This run uses the ASAP7 PDK with modified .lib files. The gates' delay, capacitance and power values were changed, so the results differ from those of the original ASAP7. The other PDK files (.lef, .gds, wire RC) are unchanged.

### config.mk
export PLATFORM = asap7
export DESIGN_NAME = packed_delay_line
export DESIGN_NICKNAME = d
export VERILOG_FILES = /design/src/rtl/packed_delay_line.sv
export SDC_FILE = /design/constraint.sdc
export NUM_CORES = 1
export LEC_CHECK = 0
export ABC_AREA = 1
export BUFFER_PORTS_ARGS = -buffer_cell BUFx2_ASAP7_75t_R
export CORE_MARGIN = 1.5
export CORE_UTILIZATION = 57
export CORNER = WC
export DETAILED_ROUTE_END_ITERATION = 16
export HOLD_SLACK_MARGIN = 6.0
export PLACE_DENSITY = 0.86
export SLEW_MARGIN = 20
export SYNTH_ARGS = -nofsm -noshare
export SYNTH_HDL_FRONTEND = slang
export SYNTH_SLANG_ARGS = --single-unit
export TNS_END_PERCENT = 20
export WC_NLDM_LIB_FILES = /design/modified/asap7sc7p5t_AO_RVT_SS_nldm_211120.lib /design/modified/asap7sc7p5t_INVBUF_RVT_SS_nldm_220122.lib /design/modified/asap7sc7p5t_OA_RVT_SS_nldm_211120.lib /design/modified/asap7sc7p5t_SIMPLE_RVT_SS_nldm_211120.lib /design/modified/asap7sc7p5t_SEQ_RVT_SS_nldm_220123.lib
### constraint.sdc
# times in ps, capacitances in fF
create_clock -name clk -period 750 [get_ports clk]
set_input_delay 0 -clock clk [delete_from_list [all_inputs] [get_ports clk]]
set_output_delay 0 -clock clk [all_outputs]
set_load 5 [all_outputs]
### src/rtl/packed_delay_line.sv
// rtl/packed_delay_line.sv - programmable multi-channel clock-cycle delay line
//
// Carries a packed record of NUM_CH fields (CH_W bits each, ch0 in the LSBs)
// through a circular buffer so that a record sampled with in_valid=1 at edge k
// appears on out_valid/out_data after edge k+dly_q. The delay is programmable
// at run time (1..MAX_DLY); reprogramming flushes everything in flight.
//
// Optional feature macro: PDL_OCCUPANCY_EN (adds inflight/ovf_err outputs).
//
// Ports:
//   clk        in   1   clock, rising edge
//   rst_n      in   1   asynchronous active-low reset
//   cfg_load   in   1   pulse: load cfg_dly and flush the buffer
//   cfg_dly    in   AW  requested delay in cycles
//   in_valid   in   1   in_data valid this cycle
//   in_data    in   DW  packed input record
//   out_valid  out  1   out_data valid (registered)
//   out_data   out  DW  delayed record, holds when out_valid=0 (registered)
//   busy       out  1   high while refilling after reset or flush
//   dly_err    out  1   one-cycle pulse when cfg_dly is rejected
//   inflight   out  AW  valid records in the buffer (PDL_OCCUPANCY_EN only)
//   ovf_err    out  1   sticky occupancy overflow (PDL_OCCUPANCY_EN only)

module packed_delay_line #(
    parameter  int NUM_CH  = 3,
    parameter  int CH_W    = 1,
    parameter  int MAX_DLY = 32,
    parameter  int DLY_RST = 25,
    localparam int DW      = NUM_CH * CH_W,
    localparam int AW      = $clog2(MAX_DLY + 1)
) (
    input  logic          clk,
    input  logic          rst_n,
    input  logic          cfg_load,
    input  logic [AW-1:0] cfg_dly,
    input  logic          in_valid,
    input  logic [DW-1:0] in_data,
    output logic          out_valid,
    output logic [DW-1:0] out_data,
    output logic          busy,
    output logic          dly_err
`ifdef PDL_OCCUPANCY_EN
    ,
    output logic [AW-1:0] inflight,
    output logic          ovf_err
`endif
);

    localparam int            IW       = $clog2(MAX_DLY);
    localparam logic [AW:0]   MAX_E    = (AW+1)'(MAX_DLY);
    localparam logic [AW-1:0] MAX_A    = AW'(MAX_DLY);
    localparam logic [IW-1:0] LAST_IDX = IW'(MAX_DLY - 1);

    typedef enum logic [1:0] {ST_IDLE, ST_FILL, ST_RUN} state_t;

    state_t        r_state;
    logic [AW-1:0] r_dly;
    logic [AW-1:0] r_cnt;
    logic [IW-1:0] r_wptr;          // slot written most recently
    logic [MAX_DLY-1:0] r_vld;
    logic [DW-1:0] r_mem [MAX_DLY];
    logic          r_out_valid;
    logic [DW-1:0] r_out_data;
    logic          r_busy;
    logic          r_dly_err;

    logic          w_cfg_ok;
    logic          w_flush;
    logic          w_bad;
    logic [IW-1:0] w_widx;
    logic [AW:0]   w_rsum;
    logic [IW-1:0] w_ridx;
    logic          w_fill_done;
    logic          w_run_nxt;
    logic          w_out_fire;

    assign w_cfg_ok = (cfg_dly != '0) && (cfg_dly <= MAX_A);
    assign w_flush  = cfg_load & w_cfg_ok;
    assign w_bad    = cfg_load & ~w_cfg_ok;

    // Write slot is one past r_wptr, so read index (wptr - dly + 1) mod MAX_DLY
    // is the slot written dly edges ago. At dly=MAX_DLY read and write share a
    // slot and the read sees the old contents, which is exactly the oldest record.
    assign w_widx = (r_wptr == LAST_IDX) ? '0 : r_wptr + IW'(1);
    assign w_rsum = {{(AW+1-IW){1'b0}}, r_wptr} + MAX_E + (AW+1)'(1) - {1'b0, r_dly};
    assign w_ridx = (w_rsum >= MAX_E) ? IW'(w_rsum - MAX_E) : IW'(w_rsum);

    assign w_fill_done = (r_state == ST_FILL) && (r_cnt == r_dly - AW'(1));
    // Output is gated by the state being entered, so the first record after a
    // refill is not lost on the edge where FILL hands over to RUN.
    assign w_run_nxt   = !w_flush && ((r_state == ST_RUN) || w_fill_done);
    assign w_out_fire  = r_vld[w_ridx] & w_run_nxt;

    always_ff @(posedge clk or negedge rst_n) begin
        if (!rst_n) begin
            r_wptr <= '0;
            r_vld  <= '0;
        end else begin
            r_wptr <= w_widx;
            if (w_flush) begin
                r_vld <= '0;                    // flush wins over same-cycle input
            end else begin
                r_vld[w_widx] <= in_valid;
            end
        end
    end

    always_ff @(posedge clk) begin
        if (in_valid && !w_flush) begin
            r_mem[w_widx] <= in_data;
        end
    end

    always_ff @(posedge clk or negedge rst_n) begin
        if (!rst_n) begin
            r_state     <= ST_IDLE;
            r_dly       <= AW'(DLY_RST);
            r_cnt       <= '0;
            r_out_valid <= 1'b0;
            r_out_data  <= '0;
            r_busy      <= 1'b0;
            r_dly_err   <= 1'b0;
        end else begin
            r_dly_err   <= w_bad;
            r_out_valid <= w_out_fire;
            if (w_out_fire) begin
                r_out_data <= r_mem[w_ridx];
            end
            if (w_flush) begin
                r_dly <= cfg_dly;
            end
            r_busy <= w_flush || (r_state == ST_IDLE) ||
                      ((r_state == ST_FILL) && !w_fill_done);
            case (r_state)
                ST_IDLE: begin
                    r_state <= ST_FILL;
                    r_cnt   <= '0;
                end
                ST_FILL: begin
                    if (w_flush) begin
                        r_cnt <= '0;
                    end else if (w_fill_done) begin
                        r_state <= ST_RUN;
                    end else if (r_cnt != '1) begin
                        r_cnt <= r_cnt + AW'(1);
                    end
                end
                ST_RUN: begin
                    if (w_flush) begin
                        r_state <= ST_FILL;
                        r_cnt   <= '0;
                    end
                end
                default: r_state <= ST_IDLE;
            endcase
        end
    end

    assign out_valid = r_out_valid;
    assign out_data  = r_out_data;
    assign busy      = r_busy;
    assign dly_err   = r_dly_err;

`ifdef PDL_OCCUPANCY_EN
    logic [AW-1:0] r_inflight;
    logic          r_ovf;
    logic          w_acc;

    assign w_acc = in_valid & ~w_flush;

    always_ff @(posedge clk or negedge rst_n) begin
        if (!rst_n) begin
            r_inflight <= '0;
            r_ovf      <= 1'b0;
        end else if (w_flush) begin
            r_inflight <= '0;
        end else begin
            case ({w_acc, w_out_fire})
                2'b10: begin
                    if (r_inflight >= MAX_A) begin
                        r_ovf <= 1'b1;
                    end else begin
                        r_inflight <= r_inflight + AW'(1);
                    end
                end
                2'b01: begin
                    if (r_inflight != '0) begin
                        r_inflight <= r_inflight - AW'(1);
                    end
                end
                default: r_inflight <= r_inflight;
            endcase
        end
    end

    assign inflight = r_inflight;
    assign ovf_err  = r_ovf;
`endif

endmodule

### asap7_excerpts/config.mk
# From asap7/config.mk (excerpt)
# A value set with ?= is a default, which the design's own settings replace.
export DONT_USE_CELLS          = *x1p*_ASAP7* *xp*_ASAP7*
export DONT_USE_CELLS          += SDF* ICG*
export IO_PLACER_H             ?= M4
export IO_PLACER_V             ?= M5
export PLACE_DENSITY ?= 0.60
export MIN_ROUTING_LAYER       ?= M2
export MIN_CLK_ROUTING_LAYER   ?= M4
export MAX_ROUTING_LAYER       ?= M7
### asap7_excerpts/tech.lef
# From asap7/lef/asap7_tech_1x_201209.lef (excerpt)
LAYER M1
  TYPE ROUTING ;
  DIRECTION VERTICAL ;
  PITCH 0.036 ;
  WIDTH 0.018 ;
END M1
LAYER M2
  TYPE ROUTING ;
  DIRECTION HORIZONTAL ;
  WIDTH 0.018 ;
  PITCH 0.045 0.036 ;
END M2
LAYER M3
  TYPE ROUTING ;
  DIRECTION VERTICAL ;
  PITCH 0.036 ;
  WIDTH 0.018 ;
END M3
LAYER M4
  TYPE ROUTING ;
  DIRECTION HORIZONTAL ;
  PITCH 0.048 ;
  WIDTH 0.024 ;
END M4
LAYER M5
  TYPE ROUTING ;
  DIRECTION VERTICAL ;
  PITCH 0.048 ;
  WIDTH 0.024 ;
END M5
LAYER M6
  TYPE ROUTING ;
  DIRECTION HORIZONTAL ;
  PITCH 0.064 ;
  WIDTH 0.032 ;
END M6
LAYER M7
  TYPE ROUTING ;
  DIRECTION VERTICAL ;
  PITCH 0.064 ;
  WIDTH 0.032 ;
  TYPE ROUTING ;
  DIRECTION VERTICAL ;
END M7
# From asap7/lef/asap7sc7p5t_28_R_1x_220121a.lef (excerpt)
SITE asap7sc7p5t
  CLASS CORE ;
  SIZE 0.054 BY 0.270 ;
END asap7sc7p5t
### asap7_excerpts/setRC.tcl
# From asap7/setRC.tcl (excerpt)
# kohm/um and fF/um, for estimates until the routed wires are extracted.
set_layer_rc -layer M2 -resistance 4.62311E-02 -capacitance 1.84542E-01
set_layer_rc -layer M3 -resistance 3.63251E-02 -capacitance 1.53955E-01
set_layer_rc -layer M4 -resistance 2.03083E-02 -capacitance 1.89434E-01
set_layer_rc -layer M5 -resistance 1.93005E-02 -capacitance 1.71593E-01
set_layer_rc -layer M6 -resistance 1.18619E-02 -capacitance 1.76146E-01
set_layer_rc -layer M7 -resistance 1.25311E-02 -capacitance 1.47030E-01
set_wire_rc -signal -resistance 3.23151E-02 -capacitance 1.73323E-01
set_wire_rc -clock -resistance 5.13971E-02 -capacitance 1.44549E-01
### asap7_excerpts/modified/cells.lib
/* modified .lib: these are not the original PDK's values */
/* Excerpt of the modified library that the flow read. It holds, for a selection of cell families,
   the type with the most instances after synthesis of run 1. Some cells of the worst setup path
   after layout of run 1 are included. Delay tables are given for some arcs of that path, cut to the
   rows and columns near its slews and loads. Of an arc's conditions, only those that set its delay
   on the path are kept. The other tables are samples, cut to their first index points. All files
   have the units and conditions of the first. Other cells, attributes and tables are omitted. */
/* /design/modified/asap7sc7p5t_AO_RVT_SS_nldm_211120.lib (modified) */
library (asap7sc7p5t_AO_RVT_SS_nldm_211120) {
  delay_model : table_lookup;
  capacitive_load_unit (1,ff);
  leakage_power_unit : "1pW";
  time_unit : "1ps";
  voltage_unit : "1V";
  input_threshold_pct_fall : 50;
  input_threshold_pct_rise : 50;
  nom_voltage : 0.63;
  output_threshold_pct_fall : 50;
  output_threshold_pct_rise : 50;
  slew_lower_threshold_pct_fall : 10;
  slew_lower_threshold_pct_rise : 10;
  slew_upper_threshold_pct_fall : 90;
  slew_upper_threshold_pct_rise : 90;
  lu_table_template (delay_template_7x7_x1) {
    variable_1 : input_net_transition;
    variable_2 : total_output_net_capacitance;
  }
  cell (AO21x1_ASAP7_75t_R) {
    area : 0.08748;
    leakage_power () {
      value : 702.051;
    }
    pin (Y) {
      direction : output;
      function : "(A1 * A2) + (B)";
      timing () {
        related_pin : "A1";
        timing_sense : positive_unate;
        timing_type : combinational;
        cell_rise (delay_template_7x7_x1) {
          index_1 ("5, 10");
          index_2 ("0.72, 1.44");
          values ( \
            "22.0774, 26.7753", \
            "23.2071, 27.9078" \
          );
        }
      }
    }
    pin (A1) {
      direction : input;
      capacitance : 0.478491;
    }
    pin (A2) {
      direction : input;
      capacitance : 0.491274;
    }
    pin (B) {
      direction : input;
      capacitance : 0.492101;
    }
  }
}
/* /design/modified/asap7sc7p5t_INVBUF_RVT_SS_nldm_220122.lib (modified) */
library (asap7sc7p5t_INVBUF_RVT_SS_nldm_211120) {
  lu_table_template (delay_template_7x7_x1) {
    variable_1 : input_net_transition;
    variable_2 : total_output_net_capacitance;
  }
  cell (BUFx2_ASAP7_75t_R) {
    area : 0.0729;
    leakage_power () {
      value : 810.937;
    }
    pin (Y) {
      direction : output;
      function : "A";
    }
    pin (A) {
      direction : input;
      capacitance : 0.592605;
    }
  }
  cell (BUFx5_ASAP7_75t_R) {
    area : 0.11664;
    pin (Y) {
      direction : output;
      function : "A";
      timing () {
        related_pin : "A";
        timing_sense : positive_unate;
        timing_type : combinational;
        cell_fall (delay_template_7x7_x1) {
          index_1 ("80, 160, 320");
          index_2 ("11.52, 23.04");
          values ( \
            "78.9031, 92.538", \
            "99.9068, 114.257", \
            "127.694, 143.052" \
          );
        }
      }
    }
    pin (A) {
      direction : input;
      capacitance : 0.687391;
    }
  }
  cell (INVx1_ASAP7_75t_R) {
    area : 0.04374;
    leakage_power () {
      value : 381.865;
    }
    pin (Y) {
      direction : output;
      function : "!A";
      timing () {
        related_pin : "A";
        timing_sense : negative_unate;
        timing_type : combinational;
        cell_rise (delay_template_7x7_x1) {
          index_1 ("20, 40, 80, 160");
          index_2 ("0.72, 1.44, 2.88, 5.76");
          values ( \
            "12.6243, 16.6239, 24.3319, 39.5938", \
            "16.7392, 22.2657, 30.6318, 45.9378", \
            "22.1858, 29.8812, 41.4369, 58.547", \
            "29.0585, 39.7246, 55.8711, 79.8633" \
          );
        }
      }
    }
    pin (A) {
      direction : input;
      capacitance : 0.54404;
    }
  }
}
/* /design/modified/asap7sc7p5t_OA_RVT_SS_nldm_211120.lib (modified) */
library (asap7sc7p5t_OA_RVT_SS_nldm_211120) {
  lu_table_template (delay_template_7x7_x1) {
    variable_1 : input_net_transition;
    variable_2 : total_output_net_capacitance;
  }
  power_lut_template (power_template_7x7_x1) {
    variable_1 : input_transition_time;
    variable_2 : total_output_net_capacitance;
  }
  cell (OAI21x1_ASAP7_75t_R) {
    area : 0.11664;
    leakage_power () {
      value : 801.868;
    }
    pin (Y) {
      direction : output;
      function : "(!A1 * !A2) + (!B)";
      timing () {
        related_pin : "B";
        timing_sense : negative_unate;
        timing_type : combinational;
        when : "(!A1 * A2)";
        cell_fall (delay_template_7x7_x1) {
          index_1 ("20, 40, 80, 160");
          index_2 ("0.72, 1.44");
          values ( \
            "10.584, 12.7541", \
            "13.8063, 16.6379", \
            "18.1253, 22.0641", \
            "24.1316, 29.3793" \
          );
        }
      }
      internal_power () {
        related_pin : "B";
        when : "(!A1 * A2)";
        rise_power (power_template_7x7_x1) {
          index_1 ("5, 10, 20");
          index_2 ("0.72, 1.44, 2.88");
          values ( \
            "0.421707, 0.426983, 0.431613", \
            "0.414211, 0.419476, 0.426941", \
            "0.404103, 0.411195, 0.41617" \
          );
        }
      }
    }
    pin (A1) {
      direction : input;
      capacitance : 1.12078;
    }
    pin (A2) {
      direction : input;
      capacitance : 0.95306;
    }
    pin (B) {
      direction : input;
      capacitance : 1.27264;
    }
  }
}
/* /design/modified/asap7sc7p5t_SIMPLE_RVT_SS_nldm_211120.lib (modified) */
library (asap7sc7p5t_SIMPLE_RVT_SS_nldm_211120) {
  lu_table_template (delay_template_7x7_x1) {
    variable_1 : input_net_transition;
    variable_2 : total_output_net_capacitance;
  }
  power_lut_template (power_template_7x7_x1) {
    variable_1 : input_transition_time;
    variable_2 : total_output_net_capacitance;
  }
  cell (AND2x2_ASAP7_75t_R) {
    area : 0.08748;
    leakage_power () {
      value : 925.969;
    }
    pin (Y) {
      direction : output;
      function : "(A * B)";
      timing () {
        related_pin : "A";
        timing_sense : positive_unate;
        timing_type : combinational;
        cell_rise (delay_template_7x7_x1) {
          index_1 ("5, 10");
          index_2 ("1.44, 2.88, 5.76");
          values ( \
            "24.0819, 28.9105, 37.4153", \
            "25.2954, 30.1217, 38.6324" \
          );
        }
      }
    }
    pin (A) {
      direction : input;
      capacitance : 0.434071;
    }
    pin (B) {
      direction : input;
      capacitance : 0.475676;
    }
  }
  cell (FAx1_ASAP7_75t_R) {
    area : 0.20412;
    leakage_power () {
      value : 2155.55;
    }
    pin (CON) {
      direction : output;
      function : "(!A * !B) + (!A * !CI) + (!B * !CI)";
    }
    pin (SN) {
      direction : output;
      function : "(A * B * !CI) + (A * !B * CI) + (!A * B * CI) + (!A * !B * !CI)";
      timing () {
        related_pin : "CI";
        timing_sense : non_unate;
        timing_type : combinational;
        cell_fall (delay_template_7x7_x1) {
          index_1 ("20, 40");
          index_2 ("0.72, 1.44, 2.88");
          values ( \
            "59.1056, 80.8203, 123.682", \
            "64.573, 86.152, 129.315" \
          );
        }
      }
    }
    pin (A) {
      direction : input;
      capacitance : 1.95045;
    }
    pin (B) {
      direction : input;
      capacitance : 2.13413;
    }
    pin (CI) {
      direction : input;
      capacitance : 1.61948;
    }
  }
  cell (NAND2x1_ASAP7_75t_R) {
    area : 0.08748;
    leakage_power () {
      value : 693.532;
    }
    pin (Y) {
      direction : output;
      function : "(!A) + (!B)";
      timing () {
        related_pin : "A";
        timing_sense : negative_unate;
        timing_type : combinational;
        cell_rise (delay_template_7x7_x1) {
          index_1 ("20, 40, 80");
          index_2 ("0.72, 1.44, 2.88");
          values ( \
            "21.3383, 26.3768, 36.2585", \
            "28.3997, 34.17, 44.2233", \
            "38.3452, 46.2209, 59.1395" \
          );
        }
      }
      internal_power () {
        related_pin : "B";
        rise_power (power_template_7x7_x1) {
          index_1 ("5, 10, 20");
          index_2 ("0.72, 1.44");
          values ( \
            "0.157931, 0.162871", \
            "0.151445, 0.15763", \
            "0.146408, 0.149744" \
          );
        }
      }
    }
    pin (A) {
      direction : input;
      capacitance : 0.795413;
    }
    pin (B) {
      direction : input;
      capacitance : 0.795022;
    }
  }
  cell (NOR2x1_ASAP7_75t_R) {
    area : 0.08748;
    leakage_power () {
      value : 946.771;
    }
    pin (Y) {
      direction : output;
      function : "(!A * !B)";
      timing () {
        related_pin : "B";
        timing_sense : negative_unate;
        timing_type : combinational;
        cell_fall (delay_template_7x7_x1) {
          index_1 ("40, 80");
          index_2 ("0.72, 1.44, 2.88, 5.76");
          values ( \
            "15.4483, 19.3513, 25.4473, 36.0344", \
            "20.9204, 26.4155, 34.7811, 47.5504" \
          );
        }
      }
    }
    pin (A) {
      direction : input;
      capacitance : 0.846185;
    }
    pin (B) {
      direction : input;
      capacitance : 0.860089;
    }
  }
  cell (OR3x1_ASAP7_75t_R) {
    area : 0.08748;
    leakage_power () {
      value : 937.357;
    }
    pin (Y) {
      direction : output;
      function : "(A) + (B) + (C)";
      timing () {
        related_pin : "A";
        timing_sense : positive_unate;
        timing_type : combinational;
        cell_rise (delay_template_7x7_x1) {
          index_1 ("5, 10, 20");
          index_2 ("0.72, 1.44");
          values ( \
            "11.9355, 14.9592", \
            "13.0175, 16.0561", \
            "15.1754, 18.1978" \
          );
        }
      }
    }
    pin (A) {
      direction : input;
      capacitance : 0.472294;
    }
    pin (B) {
      direction : input;
      capacitance : 0.439377;
    }
    pin (C) {
      direction : input;
      capacitance : 0.439825;
    }
  }
  cell (TIEHIx1_ASAP7_75t_R) {
    area : 0.04374;
    leakage_power () {
      value : 0.496549;
    }
    pin (H) {
      direction : output;
      function : "1";
    }
  }
  cell (XOR2x2_ASAP7_75t_R) {
    area : 0.16038;
    leakage_power () {
      value : 2501.56;
    }
    pin (Y) {
      direction : output;
      function : "(A * !B) + (!A * B)";
      timing () {
        related_pin : "A";
        timing_sense : positive_unate;
        timing_type : combinational;
        when : "!B";
        cell_rise (delay_template_7x7_x1) {
          index_1 ("5, 10, 20");
          index_2 ("1.44, 2.88, 5.76");
          values ( \
            "19.7619, 23.4146, 29.7082", \
            "20.6333, 24.2782, 30.5673", \
            "22.1344, 25.7791, 32.0581" \
          );
        }
      }
    }
    pin (A) {
      direction : input;
      capacitance : 0.847255;
    }
    pin (B) {
      direction : input;
      capacitance : 0.901156;
    }
  }
}
/* /design/modified/asap7sc7p5t_SEQ_RVT_SS_nldm_220123.lib (modified) */
library (asap7sc7p5t_SEQ_RVT_SS_nldm_220123) {
  lu_table_template (delay_template_7x7) {
    variable_1 : input_net_transition;
    variable_2 : total_output_net_capacitance;
  }
  power_lut_template (passive_power_template_7x1) {
    variable_1 : input_transition_time;
  }
  cell (DFFASRHQNx1_ASAP7_75t_R) {
    area : 0.37908;
    pin (QN) {
      direction : output;
      function : "IQN";
      timing () {
        related_pin : "CLK";
        timing_sense : non_unate;
        timing_type : rising_edge;
        cell_fall (delay_template_7x7) {
          index_1 ("10, 20, 40, 80");
          index_2 ("1.44, 2.88, 5.76");
          values ( \
            "96.1292, 111.038, 132.6", \
            "99.9912, 114.905, 136.477", \
            "107.241, 122.164, 143.722", \
            "118.845, 133.77, 155.35" \
          );
        }
      }
    }
    pin (CLK) {
      direction : input;
      capacitance : 0.433982;
    }
    pin (D) {
      direction : input;
      capacitance : 0.527811;
    }
    pin (RESETN) {
      direction : input;
      capacitance : 0.704025;
    }
    pin (SETN) {
      direction : input;
      capacitance : 1.02641;
    }
    ff (IQN,IQNN) {
      clear : "!SETN";
      clocked_on : "CLK";
      next_state : "!D";
      preset : "!RESETN";
    }
  }
  cell (DFFHQNx1_ASAP7_75t_R) {
    area : 0.2916;
    leakage_power () {
      value : 1637.08;
    }
    pin (QN) {
      direction : output;
      function : "IQN";
    }
    pin (CLK) {
      direction : input;
      capacitance : 0.446638;
      internal_power () {
        when : "(!D * !QN)";
        fall_power (passive_power_template_7x1) {
          index_1 ("5, 10, 20");
          values ( \
            "0.807831, 0.804066, 0.796733" \
          );
        }
      }
    }
    pin (D) {
      direction : input;
      capacitance : 0.524726;
    }
    ff (IQN,IQNN) {
      clocked_on : "CLK";
      next_state : "!D";
    }
  }
}
Results with the modified .lib:
# Cells and area after synthesis of run 1, for the excerpt's cell types
# synth_cells_by_type
cell	count	area_um2
INVx1	116	5.074
NAND2x1	108	9.448
OAI21x1	99	11.547
NOR2x1	98	8.573
AO21x1	97	8.486
DFFHQNx1	96	27.994
DFFASRHQNx1	57	21.608
AND2x2	55	4.811
OR3x1	43	3.762
BUFx2	39	2.843
XOR2x2	16	2.566
FAx1	2	0.408
BUFx5	1	0.117
TIEHIx1	1	0.044
types not in the excerpt (19)	169	19.289
all cells	997	126.569

# Slew, load and delay along the final worst setup path of run 1
# Extracted parasitics: loads include the wires, and delays are computed at the effective capacitance, not at the whole load.
# layout_path_start
path_type	register -> register
launch_clk_at_ps	152.6
# layout_arcs
cell	pins	edge_in_out	wire_delay_in_ps	input_transition_ps	output_load_fF	arc_delay_ps
DFFASRHQNx1	CLK->QN	rise->fall	0.0	27.3	4.68	130.9
INVx1	A->Y	fall->rise	0.3	84.7	1.83	33.6
NOR2x1	B->Y	rise->fall	0.1	41.1	2.77	25.1
NAND2x1	A->Y	fall->rise	0.2	30.6	1.72	32.4
FAx1	CI->SN	rise->fall	0.1	39.4	2.26	110.0
BUFx5	A->Y	fall->fall	0.2	109.7	21.16	94.9
NAND2x1	B->Y	fall->rise	7.3	71.4	1.37	38.1
OAI21x1	B->Y	rise->fall	0.1	42.8	0.88	14.8
NOR2x1	A->Y	fall->rise	0.1	18.1	0.88	14.2
NOR2x1	A->Y	rise->fall	0.1	36.7	0.87	17.6
NOR2x1	A->Y	fall->rise	0.0	16.3	1.44	16.5
OAI21x1	A2->Y	rise->fall	0.2	21.3	1.02	10.8
NOR2x1	B->Y	fall->rise	0.1	20.9	2.34	20.4
OAI21x1	A2->Y	rise->fall	0.3	31.2	4.67	22.7
INVx1	A->Y	fall->rise	0.1	47.9	0.77	18.2
# layout_capture
t_arrival_ps	762.1
required_ps	866.5
setup_slack_ps	104.4

Results with the modified .lib:
==> results.json, run 1 <==
{
  "ys_seq_area_frac": 0.392,
  "critPathMaxFanout": 21,
  "grt_overflow": 0,
  "cpPeakStageDelay_ps": 131,
  "finalNonFillerCells": 1215,
  "synth_cell_type_count": 33,
  "dr_wl_m4_um": 350,
  "dr.first_iter.drc_count": 215,
  "cp-end-kind": "register",
  "hold_viol_final": 0,
  "hold_ws_ps": 11.9,
  "synth-seq-cells": 153,
  "dr.pass1.iters": 4,
  "crit_required_ps": 867,
  "maxSlewHeadroom": 0.319,
  "cts_tree": "built",
  "setup_viol": 0,
  "die_h_um": 17.9,
  "initial_core_util": 0.585,
  "place_hpwl_um": 1630,
  "grt_max_degree": 53,
  "fp.dieArea_sq_um": 320,
  "final_common_cell": "INVx1",
  "final_cell_mix": "118 x INVx1, 108 x NAND2x1, 99 x OAI21x1",
  "cts.sinks": 153,
  "postCtsSetupRepairBufs": 0,
  "finalSetupTns_ps": 0,
  "routed_wl_um": 2640,
  "synth.cell_area_sq_um": 127,
  "drt-m2-wl_um": 867,
  "crit_path_frequent_cell": "NOR2x1",
  "ys_warn_count": 1,
  "insertion_delay_ps": 155,
  "clk_transition_reported_paths_ps": 27,
  "layout.nets": 1109,
  "cp.arrival_ps": 762,
  "crit_slowest_cell": "DFFASRHQNx1",
  "cap_violations": 0,
  "final_cell_area_sq_um": 138,
  "cts_root_buf": "BUFx4",
  "coreArea_sq_um": 217,
  "clockBufferDepth": 2,
  "fmax_ghz": 1.55,
  "route.m3.wl_um": 1350,
  "vias_per_cell": 7.44,
  "vdd_ir_drop_max_mv": 2.73,
  "netlist_instances": 997,
  "ioPinCount": 19,
  "status": "finished clean",
  "grt_pass1_wl_um": 4170,
  "crit_chain": "INVx1 > NOR2x1 > NAND2x1 > FAx1 > BUFx5 > NAND2x1 > OAI21x1 > NOR2x1 > NOR2x1 > NOR2x1 > OAI21x1 > NOR2x1 > OAI21x1 > INVx1",
  "die_w_um": 17.9,
  "antenna_cells": 0,
  "rows": 54,
  "worst-path-buf-inv": 3,
  "crit_type": "reg -> reg",
  "ant_nets": 0,
  "drc": 0,
  "grt_pass1_vias": 8054,
  "cts_hold_buf": 55,
  "rsz0062_at_grt": "false",
  "gp_congestion": 0.569,
  "min_period_ps": 646,
  "startpoint_type": "register",
  "final_max_slew_viol_count": 0,
  "fin_util": 0.639,
  "avgSynthCellArea_sq_um": 0.127,
  "p_per_area_mw_per_mm2": 5870,
  "grtUsageTotal": 0.101,
  "power_leakage_nw": 789,
  "place_inst": 1126,
  "io_buffer_count": 18,
  "hp-class": "in -> async",
  "area_growth_pct": 9.38,
  "period_share": 0.861,
  "routedWlPerCell_um": 2.17,
  "drive_above_1_share": 0.259,
  "placed_area_sq_um": 128,
  "tightest_slew_ps": 218,
  "cp_top_family": "simple AND/OR/NAND/NOR gates",
  "cts_made_buffers": 17,
  "skew_ps": 12.3,
  "dr_total_vias": 9036,
  "h-tree-depth": 4
}
==> worst min-delay path: stages <==
cell   delay [ps]
BUFx2          21
BUFx2          26
BUFx2          26
BUFx3          24
BUFx2          30
BUFx2          90
==> flip-flops by register name, indices dropped and copies added (netlist names) <==
register,cells
r_vld,32
r_state,2
dly_err,1
out_valid,1
r_cnt,6
busy,1
r_mem,96
out_data,3
r_dly,6
r_wptr,5
==> final timing paths <==
check | startpoint | to | slack [ps] | cells after the start
max in group asynchronous | rst_n | r_dly[0]$_DFFE_PN1P_ | 646 | 7
min in group clk | in_data[2] | r_mem[30][2]$_DFFE_PP_ | 12 | 5
min reg2reg | r_vld[3]$_DFFE_PN0P_ | r_vld[3]$_DFFE_PN0P_ | 81 | 1
min | rst_n | r_vld[26]$_DFFE_PN0P_ | 12 | 6
max reg2reg | r_dly[0]$_DFFE_PN1P_ | out_valid$_DFF_PN0_ | 104 | 14
max | r_dly[0]$_DFFE_PN1P_ | out_valid$_DFF_PN0_ | 104 | 14
==> metal layers <==
layer | up-vias | track usage | part of all wire
M1 | 3383 | - | -
M2 | 4881 | 0.227 | 0.33
M3 | 705 | 0.211 | 0.51
M4 | 67 | 0.0265 | 0.13
M5 | 0 | 0.0234 | 0.025
M6 | 0 | 0 | 0
M7 | - | 0 | 0
==> synth_stat cells, drive strengths merged <==
| library cell | number | area [sq um] |
|---|---|---|
| AO21 | 97 | 8.49 |
| OR5 | 24 | 2.80 |
| OAI21 | 99 | 11.5 |
| OA211 | 20 | 2.33 |
| DFFASRHQN | 57 | 21.6 |
| AOI211 | 2 | 0.350 |
| NOR2 | 99 | 8.72 |
| AOI21 | 8 | 0.933 |
| OR3 | 43 | 3.76 |
| AND2 | 55 | 4.81 |
| OAI22 | 1 | 0.146 |
| DFFHQN | 96 | 28.0 |
| XNOR2 | 6 | 0.962 |
| NAND3 | 1 | 0.160 |
| INV | 119 | 5.25 |
| OA21 | 60 | 6.12 |
| BUF | 70 | 6.52 |
| NAND2 | 109 | 9.59 |
| FA | 2 | 0.408 |
| OR2 | 3 | 0.350 |
| OR4 | 6 | 0.612 |
| XOR2 | 17 | 2.74 |
| NOR3 | 2 | 0.321 |
| TIEHI | 1 | 0.0437 |
==> power by group <==
group / leakage [nW] / internal [mW] / total, mW / switching (mW)
clock: 48.7 / 0.143 / 0.220 / 0.0773
combinational: 525 / 0.122 / 0.246 / 0.123
sequential: 215 / 0.335 / 0.346 / 0.0107
==> cell families (layout without fill, tap and decap cells) <==
| kind of cell | Yosys count | count (layout) | share of synthesized area |
|---|---|---|---|
| simple gates | 342 | 342 | 0.246 |
| other cells | 1 | 57 | 0.000346 |
| xor+xnor | 23 | 23 | 0.0293 |
| compound gates | 287 | 287 | 0.236 |
| fa+ha+maj | 2 | 2 | 0.00323 |
| buf+inv | 189 | 243 | 0.0930 |
| flops | 153 | 153 | 0.392 |
==> stage by stage <==
stage / total power, mW / setup slack (ps)
6_report: 0.812 / 104
5_1_grt: 0.829 / 77.3
4_1_cts: 0.809 / 115
3_5_place_dp: 0.591 / 118
3_3_place_gp: 0.589 / 133
2_1_floorplan: 0.573 / 122
==> final cells by class <==
class | count | area, sq um
repair buffers | 92 | 7.28
clock inverters | 9 | 0.627
multi-input cells | 654 | 65.2
inverters | 119 | 5.25
tie cells | 57 | 2.49
well taps | 108 | 3.15
flip-flops and latches | 153 | 49.6
fillers | 993 | 78.1
clock buffers | 23 | 4.88
(Power assumes the default switching activity.)
==> run 2: changes to the inputs <==
Settings changed: PLACE_DENSITY 0.86 to 0.76.
Results with the modified .lib:
==> results.json, run 2 (synthesis gave the netlist of run 1 again) <==
{
  "cts_tree": "built",
  "dr.first_iter.drc_count": 182,
  "vias_per_cell": 7.34,
  "antenna_cells": 0,
  "drive_above_1_share": 0.253,
  "final_max_slew_viol_count": 0,
  "startpoint_type": "register",
  "finalSetupTns_ps": 0,
  "fmax_ghz": 1.57,
  "layout.nets": 1102,
  "cp.arrival_ps": 750,
  "postCtsSetupRepairBufs": 0,
  "p_per_area_mw_per_mm2": 5970,
  "gp_congestion": 0.555,
  "seqPwrFrac": 0.419,
  "fillers": 1100,
  "r2r_setup_slack_ps": 114,
  "period_share": 0.848,
  "rows": 54,
  "final_common_cell": "INVx1",
  "io_buffer_count": 18,
  "pwr-share-clk": 0.284,
  "h-tree-depth": 4,
  "r2r_cells": 14,
  "final_cell_area_sq_um": 138,
  "intPower_mw": 0.615,
  "place_hpwl_um": 1610,
  "routed_wl_um": 2580,
  "area_growth_pct": 9.19,
  "largest_reg_flops": 96,
  "cts.sinks": 153,
  "setup_viol": 0,
  "dr_wl_m4_um": 258,
  "p_sw_mw": 0.210,
  "switching_share": 0.254,
  "top_regs": "r_mem (96), r_vld (32)",
  "insertion_delay_ps": 149,
  "worstSetupEndpoint": "out_valid$_DFF_PN0_",
  "cts_hold_buf": 52,
  "dr.pass1.iters": 4,
  "coreArea_sq_um": 217,
  "crit_required_ps": 864,
  "clockBufferDepth": 2,
  "cap_violations": 0,
  "ant_nets": 0,
  "critPathMaxFanout": 30,
  "cts_made_buffers": 17,
  "hp-class": "in -> async",
  "placed_area_sq_um": 128,
  "grtUsageTotal": 0.0984,
  "grt_max_degree": 66,
  "clk_transition_reported_paths_ps": 27,
  "crit_type": "reg -> reg",
  "power_leakage_nw": 788,
  "dr.max_layer_used": "M5",
  "status": "finished clean",
  "r2r-end": "out_valid$_DFF_PN0_",
  "r2r-start": "r_dly[0]$_DFFE_PN1P_",
  "worstSetupStartpoint": "r_dly[0]$_DFFE_PN1P_",
  "route.m3.wl_um": 1320,
  "maxSlewHeadroom": 0.274,
  "final_cell_mix": "120 x INVx1, 108 x NAND2x1, 99 x OAI21x1",
  "grt_pass1_vias": 8010,
  "cts_root_buf": "BUFx4",
  "drt-m2-wl_um": 967,
  "vdd_ir_drop_max_mv": 2.84,
  "die_h_um": 17.9,
  "hold_viol_final": 0,
  "rsz0062_at_grt": "false",
  "routedWlPerCell_um": 2.14,
  "drc": 0,
  "tightest_slew_ps": 232,
  "cts_resized": 0,
  "dr_total_vias": 8865,
  "cp-end-kind": "register",
  "die_w_um": 17.9,
  "skew_ps": 9.36,
  "min_period_ps": 636,
  "ioPinCount": 19,
  "combinationalPowerShare": 0.297,
  "grt_pass1_wl_um": 4070,
  "initial_core_util": 0.585,
  "fp.dieArea_sq_um": 320,
  "regMostFlops": "r_mem",
  "grt_overflow": 0
}
run 2: cell count changes in the layout (fill, tap and decap cells not counted), sizes merged:
cell and delta:
BUF -8, INV +1
run 2: metal layers:
layer	GRT usage	up-vias
M7	0	-
M6	0	0
M5	0.0160	0
M4	0.0239	46
M3	0.207	597
M2	0.229	4853
M1	-	3369
run 2: per-stage QoR:
step / total power, mW / setup WS (ps) / util / hold WS [ps] / cells
global placement: 0.590 / 143 / 0.592 / 32.1 / 1122
global route: 0.843 / 90.2 / 0.638 / 13.4 / 1208
CTS: 0.824 / 122 / 0.637 / 6.56 / 1206
floorplan: 0.573 / 122 / - / -45.0 / 1053
finish: 0.825 / 114 / 0.638 / 14.7 / 1208
detailed placement: 0.591 / 133 / 0.592 / 31.3 / 1122
run 2: how the worst min path moves through the flow:
stage | startpoint | to | slack (ps) | cells after the start
floorplan | rst_n | r_dly[0]$_DFFE_PN1P_ | -45 | 0
global placement | rst_n | busy$_DFF_PN0_ | 32 | 1
detailed placement | rst_n | busy$_DFF_PN0_ | 31 | 1
CTS | rst_n | r_vld[19]$_DFFE_PN0P_ | 7 | 5
global route | rst_n | r_vld[19]$_DFFE_PN0P_ | 13 | 5
finish | rst_n | r_vld[19]$_DFFE_PN0P_ | 15 | 5
run 2: layout make-up:
cell class | instances | area (sq um) | area share
clock buffers | 22 | 5.29 | 0.0383
inverters | 119 | 5.25 | 0.0380
tie cells | 57 | 2.49 | 0.0180
flip-flops and latches | 153 | 49.6 | 0.359
repair buffers | 85 | 6.60 | 0.0478
multi-input cells | 654 | 65.2 | 0.471
well taps | 108 | 3.15 | 0.0228
clock inverters | 10 | 0.656 | 0.00475
run 2: power groups by stage:
stage	Combinational (mW)	Clock, mW	Sequential (mW)
finish	0.245	0.234	0.346
global route	0.255	0.242	0.346
CTS	0.243	0.235	0.346
detailed placement	0.237	0	0.354
global placement	0.235	0	0.354
floorplan	0.220	0	0.353
run 2: critical path, stage by stage, from the launching register on:
cell and delay (ps):
DFFASRHQNx1 133, INVx1 33, NOR2x1 25, NAND2x1 33
FAx1 85, BUFx5 97, NAND2x1 46, OAI21x1 16
NOR2x1 16, NOR2x1 18, NOR2x1 16, OAI21x1 10
NOR2x1 20, OAI21x1 22, INVx1 16
==> run 3: changes to the inputs <==
Settings changed: PLACE_DENSITY 0.76 to 0.79.
Clock period 750 ps to 584 ps, I/O delays scaled along.
Results with the modified .lib:
==> results.json, run 3 (synthesis gave the netlist of run 1 again) <==
{
  "crit_required_ps": 700,
  "layout_setup_ws_ps": 20.9,
  "crit_chain": "XOR2x2 > NAND2x2 > FAx1 > BUFx3 > BUFx12f > NAND2x1 > OAI21x1 > NOR2x1 > NOR2x1 > NOR2x1 > OAI21x1 > NOR2x1 > OAI21x1 > INVx1",
  "worstSetupStartpoint": "r_wptr[1]$_DFF_PN0_",
  "grtUsageTotal": 0.100,
  "top_regs": "r_mem (96), r_vld (32)",
  "cts_root_buf": "BUFx4",
  "drive_above_1_share": 0.273,
  "cts_tree": "built",
  "largest_reg_flops": 96,
  "io_buffer_count": 18,
  "fp.dieArea_sq_um": 320,
  "ant_nets": 0,
  "rsz0062_at_grt": "false",
  "cap_violations": 0,
  "route.m3.wl_um": 1330,
  "r2r-end": "out_valid$_DFF_PN0_",
  "worst-path-buf-inv": 3,
  "tightest_slew_ps": 230,
  "cts.sinks": 153,
  "crit_path_frequent_cell": "NOR2x1",
  "routed_wl_um": 2630,
  "r2r-start": "r_wptr[1]$_DFF_PN0_",
  "finalNonFillerCells": 1233,
  "hold_ws_ps": 12.8,
  "skew_ps": 10.1,
  "r2r_setup_slack_ps": 21,
  "dr.first_iter.drc_count": 193,
  "period_share": 0.964,
  "cpPeakStageDelay_ps": 117,
  "crit_slowest_cell": "DFFASRHQNx1",
  "ioPinCount": 19,
  "dr_total_vias": 9081,
  "insertion_delay_ps": 152,
  "final_max_slew_viol_count": 0,
  "die_h_um": 17.9,
  "fmax_ghz": 1.78,
  "grt_overflow": 0,
  "startpoint_type": "register",
  "cp.arrival_ps": 679,
  "fin_util": 0.651,
  "coreArea_sq_um": 217,
  "place_inst": 1135,
  "hold_viol_final": 0,
  "grt_pass1_wl_um": 4150,
  "hp-class": "in -> reg",
  "cts_made_buffers": 17,
  "grt_pass1_vias": 8123,
  "die_w_um": 17.9,
  "status": "finished clean",
  "gp_congestion": 0.564,
  "vias_per_cell": 7.36,
  "area_growth_pct": 11.4,
  "finalSetupTns_ps": 0,
  "layout.nets": 1127,
  "routedWlPerCell_um": 2.14,
  "h-tree-depth": 4,
  "setup_viol": 0,
  "final_cell_mix": "117 x INVx1, 107 x NAND2x1, 99 x OAI21x1",
  "power_leakage_nw": 810,
  "initial_core_util": 0.585,
  "place_hpwl_um": 1640,
  "antenna_cells": 0,
  "total_power_mw": 1.08,
  "rows": 54,
  "cp-end-kind": "register",
  "final_common_cell": "INVx1",
  "grt_max_degree": 49,
  "cp_top_family": "buffers and inverters",
  "drt-m2-wl_um": 954,
  "placed_area_sq_um": 129,
  "dr.pass1.iters": 4,
  "p_per_area_mw_per_mm2": 7690,
  "clk_transition_reported_paths_ps": 28,
  "maxSlewHeadroom": 0.280,
  "min_period_ps": 563,
  "pre_cts_ws_ps": 12.4,
  "hold_depth": 5,
  "hold-path-endpoint": "r_mem[24][2]$_DFFE_PP_",
  "regMostFlops": "r_mem",
  "vdd_ir_drop_max_mv": 3.31,
  "final_cell_area_sq_um": 141,
  "crit_type": "reg -> reg",
  "critPathMaxFanout": 10,
  "clockBufferDepth": 2,
  "hold_start": "in_data[2]",
  "r2r_cells": 14,
  "dr_wl_m4_um": 286,
  "drc": 0
}
-- run 3: changes by cell type in the layout (fill, tap and decap cells not counted), sizes merged --
cell	previous run	this run
BUF	107	134
INV	129	127
-- run 3: repair_timing --
action	4_1_cts	5_1_grt
setup endpoints to repair	0	4
hold buffers	56	0
endpoints found under the hold margin	186	0
setup buffers	0	8
-- run 3: how the worst max path moves through the flow --
stage	to	slack (ps)	depth (start not counted)
floorplan	out_data[0]$_DFFE_PN0P_	0.05	14
global placement	out_valid$_DFF_PN0_	21	15
detailed placement	out_valid$_DFF_PN0_	12	15
CTS	out_valid$_DFF_PN0_	4	15
global route	out_valid$_DFF_PN0_	0.4	15
finish	out_valid$_DFF_PN0_	21	14
-- run 3: cell type report --
class / instances / area (sq um)
clock buffer: 24 / 5.50
tap: 108 / 3.15
tie: 57 / 2.49
sequential: 153 / 49.6
multi-input combinational: 654 / 65.2
timing repair buffer: 110 / 9.20
fill: 1048 / 75.5
inverter: 119 / 5.26
clock inverter: 8 / 0.554
-- run 3: worst register-to-register path, stage delays in order (launching register included) --
cell	delay (ps)
DFFASRHQNx1	117
XOR2x2	45
NAND2x2	17
FAx1	90
BUFx3	65
BUFx12f	41
NAND2x1	23
OAI21x1	15
NOR2x1	14
NOR2x1	19
NOR2x1	14
OAI21x1	10
NOR2x1	20
OAI21x1	22
INVx1	18
-- run 3: per-layer routing --
layer  global-route usage  vias up
M5                 0.0230        2
M1                      -     3419
M7                      0        -
M3                  0.207      608
M6                      0        0
M2                  0.233     4998
M4                 0.0229       54
-- run 3: report_power, final --
part	switching, mW	internal, mW	leakage [nW]	total [mW]
Clock	0.0991	0.208	54.2	0.307
Sequential	0.0129	0.430	215	0.443
Combinational	0.162	0.171	540	0.334
